<file path="config.mk">
export PLATFORM = asap7
export DESIGN_NAME = hdu_multicycle
export DESIGN_NICKNAME = d
export VERILOG_FILES = /design/src/rtl/cpu_pipe_pkg.sv /design/src/rtl/hdu_src_match.sv /design/src/rtl/hdu_multicycle.sv
export SDC_FILE = /design/constraint.sdc
export NUM_CORES = 1
export LEC_CHECK = 0
export ABC_CLOCK_PERIOD_IN_PS = 240
export BUFFER_PORTS_ARGS = -buffer_cell BUFx2_ASAP7_75t_R
export CORE_MARGIN = 1
export CORE_UTILIZATION = 32
export CORNER = TC
export DETAILED_ROUTE_END_ITERATION = 10
export GPL_TIMING_DRIVEN = 0
export PLACE_DENSITY = 0.7
export SYNTH_ARGS = -nofsm -noshare
export SYNTH_HDL_FRONTEND = slang
export SYNTH_SLANG_ARGS = --single-unit
</file>
<file path="constraint.sdc">
# times in ps, capacitances in fF
create_clock -name clk -period 240 [get_ports clk]
set_input_delay 36 -clock clk [delete_from_list [all_inputs] [get_ports clk]]
set_output_delay 36 -clock clk [all_outputs]
set_load 0.5 [all_outputs]
</file>
<file path="src/rtl/cpu_pipe_pkg.sv">
// ---------------------------------------------------------------------------
// cpu_pipe_pkg
// Shared pipeline definitions used by the hazard detection logic:
//   hdu_state_t : hazard unit FSM state encoding
//   REG_ADDR_W  : default register address width
//   NOP_INSTR   : instruction word loaded into ID/EX when a bubble is injected
// ---------------------------------------------------------------------------
package cpu_pipe_pkg;

    typedef enum logic {
        IDLE  = 1'b0,
        STALL = 1'b1
    } hdu_state_t;

    localparam int REG_ADDR_W = 4;

    // Encoding the ID/EX register takes when idex_bubble is asserted.
    localparam logic [15:0] NOP_INSTR = 16'h0000;

endpackage : cpu_pipe_pkg

</file>
<file path="src/rtl/hdu_src_match.sv">
// ---------------------------------------------------------------------------
// hdu_src_match
// Compares one decode-stage source register against the execute-stage
// destination. The match only counts when the source is actually read.
// With ZERO_REG_HARD=1 register 0 is hardwired and never matches.
//
// Ports:
//   raddr   in  ADDR_W  decode source register address
//   src_use in  1       decode instruction reads this source
//   wreg    in  ADDR_W  execute destination register
//   match   out 1       source depends on the execute destination
// ---------------------------------------------------------------------------
module hdu_src_match
    import cpu_pipe_pkg::*;
#(
    parameter int ADDR_W        = REG_ADDR_W,
    parameter int ZERO_REG_HARD = 0
) (
    input  logic [ADDR_W-1:0] raddr,
    input  logic              src_use,
    input  logic [ADDR_W-1:0] wreg,
    output logic              match
);

    logic wreg_live;

    // Writes to a hardwired zero register never produce a real value.
    assign wreg_live = (ZERO_REG_HARD == 0) || (wreg != '0);
    assign match     = src_use && (raddr == wreg) && wreg_live;

endmodule : hdu_src_match

</file>
<file path="src/rtl/hdu_multicycle.sv">
// ---------------------------------------------------------------------------
// hdu_multicycle
// Load-use hazard detection unit with a programmable stall length.
// A decode instruction that reads the destination of a load in execute
// holds PC and IF/ID and bubbles ID/EX for LOAD_LAT cycles. Execute-stage
// redirects take priority and flush IF/ID instead.
//
// Optional build macro: HDU_PERF_CNT_EN adds saturating performance
// counters stall_cycles and hazard_events.
//
// Ports:
//   clk           in  1       pipeline clock
//   rst_n         in  1       asynchronous active-low reset
//   d_raddr1/2    in  ADDR_W  decode source registers
//   d_use1/2      in  1       decode instruction reads raddr1/raddr2
//   d_valid       in  1       decode slot holds a real instruction
//   e_is_load     in  1       execute instruction is a load
//   e_wreg        in  ADDR_W  execute destination register
//   e_redirect    in  1       execute resolves taken branch / JR / jump
//   pc_stall      out 1       hold PC
//   ifid_stall    out 1       hold IF/ID
//   idex_bubble   out 1       load NOP into ID/EX
//   ifid_flush    out 1       clear IF/ID
//   stall_busy    out 1       registered, high while in STALL
//   stall_cycles  out 32      (HDU_PERF_CNT_EN) cycles with pc_stall high
//   hazard_events out 16      (HDU_PERF_CNT_EN) stall entries from IDLE
//
// Legal parameters: 1 <= LOAD_LAT <= 15, 2**CNT_W > LOAD_LAT.
// ---------------------------------------------------------------------------
// state | meaning
// IDLE  | no stall in progress; hazard or redirect handled in-cycle
// STALL | counting down remaining load-use stall cycles in cnt
// ---------------------------------------------------------------------------
module hdu_multicycle
    import cpu_pipe_pkg::*;
#(
    parameter int ADDR_W        = REG_ADDR_W,
    parameter int LOAD_LAT      = 1,
    parameter int CNT_W         = 4,
    parameter int ZERO_REG_HARD = 0
) (
    input  logic              clk,
    input  logic              rst_n,
    input  logic [ADDR_W-1:0] d_raddr1,
    input  logic [ADDR_W-1:0] d_raddr2,
    input  logic              d_use1,
    input  logic              d_use2,
    input  logic              d_valid,
    input  logic              e_is_load,
    input  logic [ADDR_W-1:0] e_wreg,
    input  logic              e_redirect,
    output logic              pc_stall,
    output logic              ifid_stall,
    output logic              idex_bubble,
    output logic              ifid_flush,
    output logic              stall_busy
`ifdef HDU_PERF_CNT_EN
    ,
    output logic [31:0]       stall_cycles,
    output logic [15:0]       hazard_events
`endif
);

    localparam logic [CNT_W-1:0] CNT_INIT = CNT_W'(LOAD_LAT - 1);
    localparam logic [CNT_W-1:0] CNT_ONE  = CNT_W'(1);

    hdu_state_t       state;
    logic [CNT_W-1:0] cnt;
    logic             match1;
    logic             match2;
    logic             hz;
    logic             stall_entry;

    hdu_src_match #(
        .ADDR_W        (ADDR_W),
        .ZERO_REG_HARD (ZERO_REG_HARD)
    ) u_match1 (
        .raddr   (d_raddr1),
        .src_use (d_use1),
        .wreg    (e_wreg),
        .match   (match1)
    );

    hdu_src_match #(
        .ADDR_W        (ADDR_W),
        .ZERO_REG_HARD (ZERO_REG_HARD)
    ) u_match2 (
        .raddr   (d_raddr2),
        .src_use (d_use2),
        .wreg    (e_wreg),
        .match   (match2)
    );

    // Pure input decode; cnt deliberately does not feed the hazard term.
    assign hz = d_valid && e_is_load && (match1 || match2);

    // New load-use stall starting from IDLE (redirect suppresses it).
    assign stall_entry = (state == IDLE) && !e_redirect && hz;

    // -----------------------------------------------------------------------
    // Control outputs. Gated by rst_n so nothing asserts during reset even
    // when the hazard inputs are active.
    // -----------------------------------------------------------------------
    always_comb begin
        pc_stall    = 1'b0;
        ifid_stall  = 1'b0;
        idex_bubble = 1'b0;
        ifid_flush  = 1'b0;
        if (rst_n) begin
            if (e_redirect) begin
                ifid_flush  = 1'b1;
                idex_bubble = 1'b1;
            end else if ((state == STALL) || hz) begin
                // In STALL the load has already left execute, so hz is moot.
                pc_stall    = 1'b1;
                ifid_stall  = 1'b1;
                idex_bubble = 1'b1;
            end
        end
    end

    // -----------------------------------------------------------------------
    // State, counter and registered busy flag. The IDLE hazard cycle is the
    // first stall cycle, so STALL covers the remaining LOAD_LAT-1 cycles.
    // -----------------------------------------------------------------------
    always_ff @(posedge clk or negedge rst_n) begin
        if (!rst_n) begin
            state      <= IDLE;
            cnt        <= '0;
            stall_busy <= 1'b0;
        end else begin
            case (state)
                IDLE: begin
                    if (stall_entry && (LOAD_LAT > 1)) begin
                        state      <= STALL;
                        cnt        <= CNT_INIT;
                        stall_busy <= 1'b1;
                    end
                end
                STALL: begin
                    if (e_redirect || (cnt == CNT_ONE)) begin
                        state      <= IDLE;
                        cnt        <= '0;
                        stall_busy <= 1'b0;
                    end else begin
                        cnt <= cnt - CNT_ONE;
                    end
                end
                default: begin
                    state      <= IDLE;
                    cnt        <= '0;
                    stall_busy <= 1'b0;
                end
            endcase
        end
    end

`ifdef HDU_PERF_CNT_EN
    // Saturating event counters; they stick at all-ones rather than wrap.
    always_ff @(posedge clk or negedge rst_n) begin
        if (!rst_n) begin
            stall_cycles  <= '0;
            hazard_events <= '0;
        end else begin
            if (pc_stall && (stall_cycles != '1)) begin
                stall_cycles <= stall_cycles + 32'd1;
            end
            if (stall_entry && (hazard_events != '1)) begin
                hazard_events <= hazard_events + 16'd1;
            end
        end
    end
`endif

endmodule : hdu_multicycle
</file>
<file path="asap7_excerpts/config.mk">
# Some lines of asap7/config.mk
# A value set with ?= is a default, which the design's own settings replace.
export DONT_USE_CELLS          = *x1p*_ASAP7* *xp*_ASAP7*
export DONT_USE_CELLS          += SDF* ICG*
export IO_PLACER_H             ?= M4
export IO_PLACER_V             ?= M5
export PLACE_DENSITY ?= 0.60
export MIN_ROUTING_LAYER       ?= M2
export MIN_CLK_ROUTING_LAYER   ?= M4
export MAX_ROUTING_LAYER       ?= M7
</file>
<file path="asap7_excerpts/tech.lef">
# Some lines of asap7/lef/asap7_tech_1x_201209.lef
LAYER M2
  TYPE ROUTING ;
  DIRECTION HORIZONTAL ;
  WIDTH 0.018 ;
  PITCH 0.045 0.036 ;
END M2
LAYER M3
  TYPE ROUTING ;
  DIRECTION VERTICAL ;
  PITCH 0.036 ;
  WIDTH 0.018 ;
END M3
LAYER M4
  TYPE ROUTING ;
  DIRECTION HORIZONTAL ;
  PITCH 0.048 ;
  WIDTH 0.024 ;
END M4
LAYER M5
  TYPE ROUTING ;
  DIRECTION VERTICAL ;
  PITCH 0.048 ;
  WIDTH 0.024 ;
END M5
LAYER M6
  TYPE ROUTING ;
  DIRECTION HORIZONTAL ;
  PITCH 0.064 ;
  WIDTH 0.032 ;
END M6
LAYER M7
  TYPE ROUTING ;
  DIRECTION VERTICAL ;
  PITCH 0.064 ;
  WIDTH 0.032 ;
  TYPE ROUTING ;
  DIRECTION VERTICAL ;
END M7
# Some lines of asap7/lef/asap7sc7p5t_28_R_1x_220121a.lef
SITE asap7sc7p5t
  CLASS CORE ;
  SIZE 0.054 BY 0.270 ;
END asap7sc7p5t
</file>
<file path="asap7_excerpts/setRC.tcl">
# Some lines of asap7/setRC.tcl
# Resistance in kohm and capacitance in fF, per um of wire. Final timing uses extracted values instead.
set_layer_rc -layer M2 -resistance 4.62311E-02 -capacitance 1.84542E-01
set_layer_rc -layer M3 -resistance 3.63251E-02 -capacitance 1.53955E-01
set_layer_rc -layer M4 -resistance 2.03083E-02 -capacitance 1.89434E-01
set_layer_rc -layer M5 -resistance 1.93005E-02 -capacitance 1.71593E-01
set_layer_rc -layer M6 -resistance 1.18619E-02 -capacitance 1.76146E-01
set_layer_rc -layer M7 -resistance 1.25311E-02 -capacitance 1.47030E-01
set_wire_rc -signal -resistance 3.23151E-02 -capacitance 1.73323E-01
set_wire_rc -clock -resistance 5.13971E-02 -capacitance 1.44549E-01
</file>
<file path="asap7_excerpts/cells.lib">
/* Parts of the Liberty data used for synthesis and timing (excerpt, values as in the source).
   Cells: for some kinds of gate, the type with the most total area after synthesis (run 1). It also
   covers part of the worst setup path after synthesis (run 1). Some of that path's arcs have their
   delay table, in full. Where several tables fit an arc's edges, the slowest sets its delay; tables
   that set no delay on this path are left out. Further tables are examples, with their first few
   index points only. Units and nominal conditions, the same in each file, are given once. Other
   cells, attributes and tables are omitted. */
/* asap7/lib/NLDM/asap7sc7p5t_AO_RVT_TT_nldm_211120.lib.gz */
library (asap7sc7p5t_AO_RVT_TT_nldm_211120) {
  delay_model : table_lookup;
  capacitive_load_unit (1,ff);
  leakage_power_unit : "1pW";
  time_unit : "1ps";
  voltage_unit : "1V";
  nom_temperature : 25;
  nom_voltage : 0.7;
  operating_conditions (PVT_0P7V_25C) {
    process : 1;
    temperature : 25;
    voltage : 0.7;
  }
  lu_table_template (delay_template_7x7_x1) {
    variable_1 : input_net_transition;
    variable_2 : total_output_net_capacitance;
  }
  cell (AO32x1_ASAP7_75t_R) {
    area : 0.11664;
    leakage_power () {
      value : 118.948;
    }
    pin (Y) {
      direction : output;
      function : "(A1 * A2 * A3) + (B1 * B2)";
      timing () {
        related_pin : "B2";
        timing_sense : positive_unate;
        timing_type : combinational;
        when : "(A1 * A2 * !A3 * B1)";
        cell_fall (delay_template_7x7_x1) {
          index_1 ("5, 10, 20, 40, 80, 160, 320");
          index_2 ("0.72, 1.44, 2.88, 5.76, 11.52, 23.04, 46.08");
          values ( \
            "28.6414, 32.1138, 37.8189, 47.9293, 66.9643, 104.47, 179.219", \
            "30.1156, 33.5554, 39.3002, 49.4119, 68.4607, 105.965, 180.709", \
            "33.2229, 36.674, 42.4203, 52.5362, 71.5916, 109.096, 183.842", \
            "39.9461, 43.3726, 49.0534, 59.1734, 78.2181, 115.872, 190.66", \
            "50.4957, 54.0789, 59.9795, 70.2046, 89.2838, 126.811, 201.546", \
            "65.193, 69.0687, 75.1756, 85.5626, 104.737, 142.461, 217.266", \
            "85.2329, 89.6443, 96.2307, 106.996, 126.301, 163.885, 239.143" \
          );
        }
      }
    }
    pin (A1) {
      direction : input;
      capacitance : 0.502399;
    }
    pin (A2) {
      direction : input;
      capacitance : 0.416872;
    }
    pin (A3) {
      direction : input;
      capacitance : 0.465327;
    }
    pin (B1) {
      direction : input;
      capacitance : 0.443051;
    }
    pin (B2) {
      direction : input;
      capacitance : 0.401133;
    }
  }
}
/* asap7/lib/NLDM/asap7sc7p5t_INVBUF_RVT_TT_nldm_220122.lib.gz */
library (asap7sc7p5t_INVBUF_RVT_TT_nldm_211120) {
  cell (INVx1_ASAP7_75t_R) {
    area : 0.04374;
    leakage_power () {
      value : 51.1588;
    }
    pin (Y) {
      direction : output;
      function : "!A";
    }
    pin (A) {
      direction : input;
      capacitance : 0.619928;
    }
  }
}
/* asap7/lib/NLDM/asap7sc7p5t_OA_RVT_TT_nldm_211120.lib.gz */
library (asap7sc7p5t_OA_RVT_TT_nldm_211120) {
  lu_table_template (delay_template_7x7_x1) {
    variable_1 : input_net_transition;
    variable_2 : total_output_net_capacitance;
  }
  cell (OA21x2_ASAP7_75t_R) {
    area : 0.10206;
    pin (Y) {
      direction : output;
      function : "(A1 * B) + (A2 * B)";
      timing () {
        related_pin : "A2";
        timing_sense : positive_unate;
        timing_type : combinational;
        cell_fall (delay_template_7x7_x1) {
          index_1 ("5, 10, 20, 40, 80, 160, 320");
          index_2 ("1.44, 2.88, 5.76, 11.52, 23.04, 46.08, 92.16");
          values ( \
            "23.7496, 27.2029, 32.9431, 43.0255, 62.0723, 99.6304, 174.522", \
            "25.1128, 28.5773, 34.3032, 44.415, 63.4473, 101.005, 175.893", \
            "28.2634, 31.7266, 37.4671, 47.5623, 66.6215, 104.268, 179.098", \
            "34.282, 37.7652, 43.53, 53.5663, 72.6427, 110.264, 185.039", \
            "42.9291, 46.6267, 52.5942, 62.9456, 82.053, 119.585, 194.456", \
            "55.0393, 59.0121, 65.3016, 75.7632, 95.0174, 132.842, 207.39", \
            "71.4792, 75.9554, 82.7653, 93.5677, 112.82, 150.28, 225.441" \
          );
        }
      }
    }
    pin (A1) {
      direction : input;
      capacitance : 0.554684;
    }
    pin (A2) {
      direction : input;
      capacitance : 0.584891;
    }
    pin (B) {
      direction : input;
      capacitance : 0.572654;
    }
  }
}
/* asap7/lib/NLDM/asap7sc7p5t_SEQ_RVT_TT_nldm_220123.lib */
library (asap7sc7p5t_SEQ_RVT_TT_nldm_220123) {
  lu_table_template (delay_template_7x7) {
    variable_1 : input_net_transition;
    variable_2 : total_output_net_capacitance;
  }
  power_lut_template (passive_power_template_7x1) {
    variable_1 : input_transition_time;
  }
  cell (DFFASRHQNx1_ASAP7_75t_R) {
    area : 0.37908;
    leakage_power () {
      value : 288.555;
    }
    pin (QN) {
      direction : output;
      function : "IQN";
      timing () {
        related_pin : "CLK";
        timing_sense : non_unate;
        timing_type : rising_edge;
        cell_rise (delay_template_7x7) {
          index_1 ("5, 10, 20, 40, 80, 160, 320");
          index_2 ("0.72, 1.44, 2.88, 5.76, 11.52, 23.04, 46.08");
          values ( \
            "51.286, 56.4726, 65.0016, 79.1087, 103.387, 149.391, 240.437", \
            "53.0107, 58.1956, 66.7304, 80.8384, 105.117, 151.12, 242.151", \
            "56.3661, 61.5683, 70.0939, 84.197, 108.496, 154.343, 245.679", \
            "61.9452, 67.1315, 75.668, 89.7751, 114.05, 160.054, 251.087", \
            "69.8395, 75.034, 83.5705, 97.6775, 121.97, 167.944, 259.157", \
            "80.5917, 85.7686, 94.3048, 108.414, 132.658, 178.637, 269.669", \
            "94.6007, 99.7828, 108.309, 122.414, 146.703, 192.672, 283.54" \
          );
        }
      }
    }
    pin (CLK) {
      direction : input;
      capacitance : 0.462899;
      internal_power () {
        when : "(!D * !RESETN * !SETN * !QN)";
        rise_power (passive_power_template_7x1) {
          index_1 ("5, 10, 20");
          values ( \
            "0.267014, 0.264108, 0.259228" \
          );
        }
      }
    }
    pin (D) {
      direction : input;
      capacitance : 0.561679;
    }
    pin (RESETN) {
      direction : input;
      capacitance : 0.73979;
    }
    pin (SETN) {
      direction : input;
      capacitance : 1.07945;
    }
    ff (IQN,IQNN) {
      clear : "!SETN";
      clocked_on : "CLK";
      next_state : "!D";
      preset : "!RESETN";
    }
  }
}
/* asap7/lib/NLDM/asap7sc7p5t_SIMPLE_RVT_TT_nldm_211120.lib.gz */
library (asap7sc7p5t_SIMPLE_RVT_TT_nldm_211120) {
  power_lut_template (power_template_7x7_x1) {
    variable_1 : input_transition_time;
    variable_2 : total_output_net_capacitance;
  }
  cell (AND4x1_ASAP7_75t_R) {
    area : 0.10206;
    leakage_power () {
      value : 92.1278;
    }
    pin (Y) {
      direction : output;
      function : "(A * B * C * D)";
    }
    pin (A) {
      direction : input;
      capacitance : 0.59462;
    }
    pin (B) {
      direction : input;
      capacitance : 0.552521;
    }
    pin (C) {
      direction : input;
      capacitance : 0.549304;
    }
    pin (D) {
      direction : input;
      capacitance : 0.567779;
    }
  }
  cell (XNOR2x1_ASAP7_75t_R) {
    area : 0.17496;
    leakage_power () {
      value : 232.348;
    }
    pin (Y) {
      direction : output;
      function : "(A * B) + (!A * !B)";
      internal_power () {
        related_pin : "B";
        when : "!A";
        rise_power (power_template_7x7_x1) {
          index_1 ("5, 10, 20");
          index_2 ("0.72, 1.44, 2.88");
          values ( \
            "0.302453, 0.304235, 0.305155", \
            "0.299944, 0.301464, 0.303984", \
            "0.29718, 0.298434, 0.300827" \
          );
        }
      }
    }
    pin (A) {
      direction : input;
      capacitance : 1.51956;
    }
    pin (B) {
      direction : input;
      capacitance : 1.51635;
    }
  }
}
</file>
Use of the excerpt's cells after synthesis (run 1) --
Cells by type:
- DFFASRHQNx1 | number 5, area 1.895 um^2
- XNOR2x1 | number 5, area 0.875 um^2
- AND4x1 | number 3, area 0.306 um^2
- AO32x1 | number 2, area 0.233 um^2
- INVx1 | number 5, area 0.219 um^2
- OA21x2 | number 2, area 0.204 um^2
- other types (13) | number 21, area 2.100 um^2
- all cells | number 43, area 5.832 um^2

Cell delays on the worst setup path before layout (run 1) --
OpenSTA, ideal clock, no wires.
Launch: kind register -> output, clock arrival at the launching flip-flop 0.0 ps
Arcs:
- DFFASRHQNx1 | pins CLK to QN, transitions rise to rise, slew at the input 0.0 ps, load 3.79 fF, arc delay 67.7 ps
- INVx1 | pins A to Y, transitions rise to fall, slew at the input 46.9 ps, load 2.05 fF, arc delay 21.9 ps
- AO32x1 | pins B2 to Y, transitions fall to fall, slew at the input 24.4 ps, load 1.17 fF, arc delay 36.8 ps
- OA21x2 | pins A2 to Y, transitions fall to fall, slew at the input 14.9 ps, load 1.03 fF, arc delay 25.7 ps
- BUFx2 | pins A to Y, transitions fall to fall, slew at the input 10.0 ps, load 0.50 fF, arc delay 18.2 ps
End of the path: arrival time 170.3 ps, data required time 204.0 ps, slack 33.7 ps

==> results of run 1 <==
cell families (layout without fill, tap and decap cells):
group	after synthesis	count (layout)
xor+xnor	8	8
buf+inv	7	34
flops	5	5
simple gates	12	12
compound gates	9	9
other cells	2	6
flip-flops by register name, indices dropped and copies added, names as in the netlist:
name / cells
cnt: 4
state: 1
cell usage after synthesis, types with 2 or more instances:
cell	instances
INVx1	5
AND4x1	3
OR3x1	2
AO32x1	2
XNOR2x2	3
AO21x1	2
DFFASRHQNx1	5
AND2x2	2
XNOR2x1	5
BUFx2	2
AND3x1	3
OA21x2	2
through the flow:
stage          hold WS [ps]  setup slack, ps
2_1_floorplan          14.8             33.7
3_3_place_gp           34.5            -5.38
3_5_place_dp           34.7            -7.45
4_1_cts                11.1             1.58
5_1_grt                9.98            -1.18
6_report               11.1             4.58
how the worst min path moves through the flow:
stage           from  endpoint  slack (ps)  cells past startpoint
2_1_floorplan  rst_n    cnt[0]          15                      0
3_3_place_gp   rst_n    cnt[1]          35                      1
3_5_place_dp   rst_n    cnt[1]          35                      1
4_1_cts        rst_n    cnt[1]          11                      2
5_1_grt        rst_n    cnt[1]          10                      2
6_report       rst_n    cnt[1]          11                      2
repair_timing:
action / in CTS / in global routing
gates resized for setup: 2 / 1
pin swaps: 3 / 2
hold endpoints to repair: 5 / 0
setup buffers: 1 / 0
hold buffers: 1 / 0
setup endpoints to repair: 3 / 1
worst max-delay path, stage by stage (launching register included):
cell and delay (ps):
DFFASRHQNx1 63, INVx2 15, AO32x1 35, OR3x2 33, BUFx3 18
power by group through the flow:
stage,clock network [mW],logic (mW),registers [mW]
6_report,0.0265,0.0212,0.0212
5_1_grt,0.0282,0.0225,0.0214
4_1_cts,0.0269,0.0212,0.0212
3_5_place_dp,0,0.0208,0.0215
3_3_place_gp,0,0.0206,0.0215
2_1_floorplan,0,0.0120,0.0213
per-layer routing:
| metal | GRT usage, % | up-vias |
|---|---|---|
| M7 | 0 | - |
| M6 | 0 | 0 |
| M5 | 3.06 | 0 |
| M4 | 3.67 | 14 |
| M3 | 8.52 | 31 |
| M2 | 7.54 | 237 |
| M1 | - | 193 |
final cells by class:
| class | count | area share [%] |
|---|---|---|
| tie cells | 6 | 2.95 |
| repair buffers | 24 | 20.1 |
| flip-flops and latches | 5 | 21.3 |
| well taps | 30 | 9.82 |
| clock buffers | 4 | 3.27 |
| inverters | 5 | 2.62 |
| plain buffers | 1 | 0.818 |
| multi-input cells | 29 | 39.1 |
==> metrics.csv, run 1 <==
stage,metric,value,unit
min_path,Hold Path Class,primary input to async pin,
pwr,Comb pwr share,30.8,%
clocking,CTS tree,done,
job,max-cap viol count,0,
cells_and_area,"most common cell after layout, fill and taps aside",BUFx2,
synth,main combinational cell family by area after synthesis,XOR/XNOR gates,
critical_path,WP data arrival,199,ps
synth,ys flop type,DFFASRHQNx1,
drt,First DRT Iteration DRCs,8,
grt,number of global-route vias before repair,568,
grt,total grt overflow,0,
status,status,"complete, no violations",
cells_and_area,Final Cell Area,8.91,µm²
pwr,sw frac,29.9,%
sta,final setup TNS,0,ps
placed_design,DP Cell Count,99,
placed_design,Port Buffers,22,
critical_path,WP data required,204,ps
grt,GRT Total Usage,4.56,%
sta,Tmin final,235,ps
synth,Async SR Flop Fraction,100,%
pwr,power per cell area,7730,nW/µm²
cells_and_area,"Core Util, Final",52.2,%
synth,Synth top area share,32.5,%
critical_path,crit-path max FO,4,
pwr,VDD IR-drop max,2.23,mV
critical_path,worst-case reg-to-reg path depth,4,
pwr,power share of the clock group,38.4,%
synth,adder-cell share of the synthesized area,0,%
floorplan,FP Rows,15,
grt,first-pass GRT wire length,206,µm
critical_path,Setup CP Type,flop to output pin,
pwr,switching pwr,0.0205,mW
synth,Synth area leaders,"DFFASRHQNx1, XNOR2x1, XNOR2x2",
floorplan,Die Wd,6.27,µm
sta,RSZ-0062 raised after global routing,true,
critical_path,r2r endpoint,cnt[3],
cells_and_area,"commonest cells after routing, fill and taps aside","BUFx2, XNOR2x1, DFFASRHQNx1, TIEHIx1, INVx1",
synth,synth unique cells,19,
clocking,CTS HTree Levels,1,
drt,M4 Wirelength,12,µm
floorplan,Starting Density,34.2,%
floorplan,die area,39.3,µm²
synth,synthesized cell area,5.83,µm²
critical_path,Crit. Startpoint,state,
critical_path,r2r startpoint,cnt[1],
drt,DR DRC count,0,
cells_and_area,footprint of the multi-input gates,3.48,µm²
drt,Via Count,475,
drt,routed vias/inst,4.57,
pwr,P_int,0.0483,mW
pwr,Pleak,6.37,nW
clocking,CTS Buffer Depth,2,
critical_path,crit path launch type,flop,
sta,relative slew slack,87.5,%
sta,achievable frequency,4250,MHz
synth,Post-Syn Area per Cell,0.136,µm²
synth,Synth Warn #,1,
pwr,Final Power,0.0688,mW
cells_and_area,layout cell share with drive strength beyond 1,51.4,%
placed_design,detailed placement HPWL,104,µm
drt,DR WL M3,54,µm
drt,Top Layer Used,M5,
critical_path,R2R setup slack,62,ps
clocking,Num CTS Buffers,3,
cells_and_area,Sequential Area,1.90,µm²
synth,synthesized netlist cell count,43,
drt,DRT Wirelength,116,µm
synth,post-synth top area cell,DFFASRHQNx1,
pwr,Reg power frac,30.8,%
clocking,clk slew on worst S/H paths,12,ps
critical_path,Worst Setup End Kind,output pin,
drt,Post-DRT Antenna Nets,0,
drt,DRT Pass-1 Iters,2,
placed_design,routability congestion estimate,0.503,
drt,routed len/inst,1.12,µm
sta,Slew @ Worst Pin,40.0,ps
sta,period utilization,98.1,%
floorplan,die height,6.27,µm
cells_and_area,antenna cells,0,
clocking,clock sinks,5,
drt,WL M2,37,µm
sta,Final Hold Fails,0,
synth,xor/xnor share of the synthesized area,23.3,%
cells_and_area,P&R area growth vs syn,52.7,%
synth,post-synthesis compound-gate area fraction,17.5,%
synth,"Seq/Total Area, Yosys",32.5,%
cells_and_area,Non-Filler Instances,104,
floorplan,core area,17.1,µm²
placed_design,dpl cell area,8.49,µm²
grt,largest net degree at the start of global routing,6,
floorplan,I/O pins,24,
cells_and_area,nets@finish,94,
synth,fraction of the mapped netlist area in simple logic gates,19.0,%
clocking,Clock Latency Late Sink,35,ps
critical_path,crit path capture,idex_bubble,
sta,Setup Viol. Count Final,0,
synth,Synth Register Bits,5,
clocking,clk root buf,BUFx2,
sta,Worst Skew,1.52,ps
sta,Final Slew Violations,0,
cells_and_area,# fillers,114,
Note: power is estimated with default switching activity, not from simulation.
==> inputs of run 2 (changes only) <==
--- a/config.mk
+++ b/config.mk
@@ -6,4 +6,5 @@
 export NUM_CORES = 1
 export LEC_CHECK = 0
+export ABC_AREA = 1
 export ABC_CLOCK_PERIOD_IN_PS = 240
 export BUFFER_PORTS_ARGS = -buffer_cell BUFx2_ASAP7_75t_R
@@ -13,5 +14,5 @@
 export DETAILED_ROUTE_END_ITERATION = 10
 export GPL_TIMING_DRIVEN = 0
-export PLACE_DENSITY = 0.7
+export PLACE_DENSITY = 0.69
 export SYNTH_ARGS = -nofsm -noshare
 export SYNTH_HDL_FRONTEND = slang
==> constraint.sdc (replaced) <==
# times in ps, capacitances in fF
create_clock -name clk -period 240 [get_ports clk]
set_input_delay 36 -clock clk [delete_from_list [all_inputs] [get_ports clk]]
set_output_delay 36 -clock clk [all_outputs]
set_load 1 [all_outputs]
==> run 2 against run 1 <==
Non-clock buffer count stayed put. Global-route usage is 0.67 points lower. First-iteration DRC count is 110% higher. Sequential share of layout area is 1.8 points lower. Via count is 13% higher. Core utilization is 2.1 points lower. Worst hold slack better by 2.2 ps. Die area is 9.1% higher. Critical path type is now primary input to output pin. Fmax is 1.3% higher. Setup slack better by 3.0 ps. Cell area is 9.0% higher.
==> metrics.csv, run 2 <==
stage,metric,value,unit,change
critical_path,Setup CP Type,primary input to output pin,,was flop to output pin
floorplan,I/O pins,24,,unchanged
critical_path,WP data arrival,196,ps,was 199 ps
placed_design,detailed placement HPWL,104,µm,about the same
sta,Final Slew Violations,0,,unchanged
clocking,Num CTS Buffers,3,,unchanged
clocking,clock sinks,5,,unchanged
cells_and_area,"most common cell after layout, fill and taps aside",BUFx2,,unchanged
sta,RSZ-0062 raised after global routing,false,,was true
sta,Slew @ Worst Pin,47.7,ps,was 40.0 ps
grt,M4 Usage GRT,0.600,%,was 3.67%
sta,relative slew slack,85.1,%,was 87.5%
drt,First DRT Iteration DRCs,17,,was 8
placed_design,dpl cell area,9.33,µm²,was 8.49 µm²
synth,post-synth top area cell,DFFASRHQNx1,,unchanged
synth,synth unique cells,20,,was 19
cells_and_area,Sequential Area,1.90,µm²,unchanged
cells_and_area,"commonest cells after routing, fill and taps aside","BUFx2, INVx1, XOR2x2",,"was BUFx2, XNOR2x1, DFFASRHQNx1, TIEHIx1, INVx1"
grt,total grt overflow,0,,unchanged
sta,Final Hold Fails,0,,unchanged
drt,DR DRC count,0,,unchanged
pwr,Reg power frac,26.5,%,was 30.8%
cells_and_area,antenna cells,0,,unchanged
critical_path,Worst Setup End Kind,output pin,,unchanged
pwr,P_int,0.0438,mW,was 0.0483 mW
sta,final hold slack,13.3,ps,was 11.1 ps
synth,top-count cell post-synth,INVx1,,
synth,Post-synth top cells,"INVx1, XOR2x2, DFFASRHQNx1, NAND2x1, NOR2x1",,"was DFFASRHQNx1, INVx1, XNOR2x1"
pwr,Comb pwr share,31.2,%,was 30.8%
pwr,power per cell area,6400,nW/µm²,was 7730 nW/µm²
synth,Synth Register Bits,5,,unchanged
synth,Synth Warn #,1,,unchanged
cells_and_area,layout cell share with drive strength beyond 1,47.6,%,was 51.4%
floorplan,core area,19.4,µm²,was 17.1 µm²
critical_path,Slowest Stage Delay on Critical Path,34,ps,was 63 ps
critical_path,CP Cell Sequence,BUFx2 > XOR2x2 > NOR2x1 > NAND3x1 > AOI21x1 > OAI21x1 > BUFx3 > NAND2x1 > BUFx2,,was INVx2 > AO32x1 > OR3x2 > BUFx3
grt,grt M3 use,7.16,%,was 8.52%
synth,post-synthesis compound-gate area fraction,14.1,%,was 17.5%
grt,GRT busiest layer,M3,,unchanged
critical_path,WP data required,204,ps,about the same
pwr,VDD IR-drop max,1.76,mV,was 2.23 mV
synth,fraction of the mapped netlist area in simple logic gates,24.9,%,was 19.0%
grt,GR Layer Usage M2,6.89,%,was 7.54%
floorplan,Die Wd,6.55,µm,was 6.27 µm
floorplan,die area,42.9,µm²,was 39.3 µm²
clocking,CTS HTree Levels,1,,unchanged
sta,Tmin final,232,ps,was 235 ps
pwr,switching pwr,0.0183,mW,was 0.0205 mW
synth,Post-Syn Area per Cell,0.125,µm²,was 0.136 µm²
grt,first-pass GRT wire length,208,µm,was 206 µm
clocking,CTS Buffer Depth,2,,unchanged
pwr,Pleak,7.29,nW,was 6.37 nW
drt,DRT Wirelength,116,µm,unchanged
synth,main combinational cell family by area after synthesis,simple AND/OR/NAND/NOR gates,,was XOR/XNOR gates
cells_and_area,Reg with most FFs,cnt,,unchanged
critical_path,CP most frequent cell,BUFx2,,
min_path,Hold Path Class,primary input to async pin,,unchanged
clocking,CTS tree,done,,unchanged
grt,GRT Total Usage,3.89,%,was 4.56%
cells_and_area,P&R area growth vs syn,46.7,%,was 52.7%
synth,xor/xnor share of the synthesized area,22.0,%,was 23.3%
cells_and_area,# fillers,108,,was 114
cells_and_area,biggest regs,"cnt (4), state (1)",,unchanged
synth,ys flop type,DFFASRHQNx1,,unchanged
drt,Post-DRT Antenna Nets,0,,unchanged
grt,largest net degree at the start of global routing,8,,was 6
cells_and_area,Final Cell Area,9.71,µm²,was 8.91 µm²
clocking,clk root buf,BUFx2,,unchanged
sta,Setup Viol. Count Final,0,,unchanged
placed_design,Port Buffers,22,,unchanged
pwr,sw frac,29.5,%,was 29.9%
floorplan,die height,6.55,µm,was 6.27 µm
pwr,power share of the clock group,42.4,%,was 38.4%
synth,synthesized netlist cell count,53,,was 43
cells_and_area,max reg flops,4,,unchanged
drt,routed len/inst,1.00,µm,was 1.12 µm
job,max-cap viol count,0,,unchanged
cells_and_area,nets@finish,104,,was 94
synth,Synth top area share,28.6,%,was 32.5%
drt,DRT Pass-1 Iters,2,,unchanged
critical_path,crit path launch type,primary input,,was flop
synth,Async SR Flop Fraction,100,%,unchanged
critical_path,Crit-path slowest cell,XOR2x2,,was DFFASRHQNx1
synth,synthesized cell area,6.62,µm²,was 5.83 µm²
drt,Via Count,536,,was 475
sta,Worst Skew,1.56,ps,was 1.52 ps
placed_design,routability congestion estimate,0.457,,was 0.503
sta,period utilization,96.8,%,was 98.1%
synth,Synth area leaders,"DFFASRHQNx1, XOR2x2, NAND2x1",,"was DFFASRHQNx1, XNOR2x1, XNOR2x2"
synth,adder-cell share of the synthesized area,0,%,unchanged
floorplan,Starting Density,34.2,%,about the same
drt,routed vias/inst,4.62,,was 4.57
synth,"Seq/Total Area, Yosys",28.6,%,was 32.5%
cells_and_area,footprint of the multi-input gates,4.04,µm²,was 3.48 µm²
clocking,clk slew on worst S/H paths,12,ps,about the same
clocking,Clock Latency Late Sink,35,ps,about the same
status,status,"complete, no violations",,unchanged
critical_path,crit-path max FO,2,,was 4
grt,number of global-route vias before repair,576,,was 568
sta,achievable frequency,4300,MHz,was 4250 MHz
floorplan,FP Rows,16,,was 15
[run 2: changes by cell type after synthesis, sizes merged, moves of 3 or more]
cell	before	now
XOR2	0	7
INV	5	10
XNOR2	8	2
NAND2	1	5
OR3	3	0
NOR2	0	5
[run 2: repair_timing]
item,4_1_cts,5_1_grt
setup endpoints to repair,1,0
hold endpoints to repair,5,0
hold buffers,1,0
setup buffers,1,0
resized for setup,0,0
[run 2: worst max-delay path: cells and delay by family]
| family | cells | cell delay, ps |
|---|---|---|
| compound gates | 2 | 30 |
| xor+xnor | 1 | 34 |
| buf+inv | 3 | 58 |
| simple gates | 3 | 38 |
[run 2: per-layer routing]
layer	wire, µm	vias to the layer above
M6	0	0
M3	52	35
M7	0	-
M2	38	265
M5	20	0
M4	5	20
M1	-	216
[run 2: power by group through the flow]
| stage | registers [mW] | clock network (mW) | logic, mW |
|---|---|---|---|
| after floorplan | 0.0168 | 0 | 0.0109 |
| after global placement | 0.0168 | 0 | 0.0189 |
| after detailed placement | 0.0168 | 0 | 0.0191 |
| after CTS | 0.0164 | 0.0265 | 0.0194 |
| after global routing | 0.0164 | 0.0279 | 0.0204 |
| final | 0.0164 | 0.0263 | 0.0194 |
[run 2: through the flow]
stage	instances	worst slack, ps	total power [mW]	setup TNS [ps]	util [%]
floorplan	57	40.4	0.0277	0	-
global placement	111	0.706	0.0357	0	48.2
detailed placement	111	-0.205	0.0358	-0.205	48.2
CTS	116	6.93	0.0623	0	50.2
global route	116	0.207	0.0647	0	50.2
finish	116	7.58	0.0621	0	50.2
[run 2: cell type report]
| type | count | share of cell area (%) |
|---|---|---|
| Inverter | 10 | 4.65 |
| Tie cell | 6 | 2.70 |
| Sequential cell | 5 | 19.5 |
| Timing Repair Buffer | 24 | 18.2 |
| Clock buffer | 4 | 3.00 |
| Multi-Input combinational cell | 34 | 41.6 |
| Buffer | 1 | 0.751 |
| Tap cell | 32 | 9.61 |
[run 2: cell families after synthesis]
logic type,Yosys count
compound gates,8
xor+xnor,9
buf+inv,12
flops,5
other cells,2
simple gates,17
[run 2: path summary, 6_finish.rpt]
check	from	to	slack [ps]	cells past startpoint
worst min-delay path	rst_n	cnt[0]	13	2
worst max register to register	cnt[0]	cnt[2]	57	5
min in group clk	e_redirect	cnt[1]	42	3
worst min register to register	cnt[3]	cnt[3]	64	1
max in group asynchronous	rst_n	cnt[2]	212	2
worst max-delay path	e_wreg[0]	idex_bubble	8	9
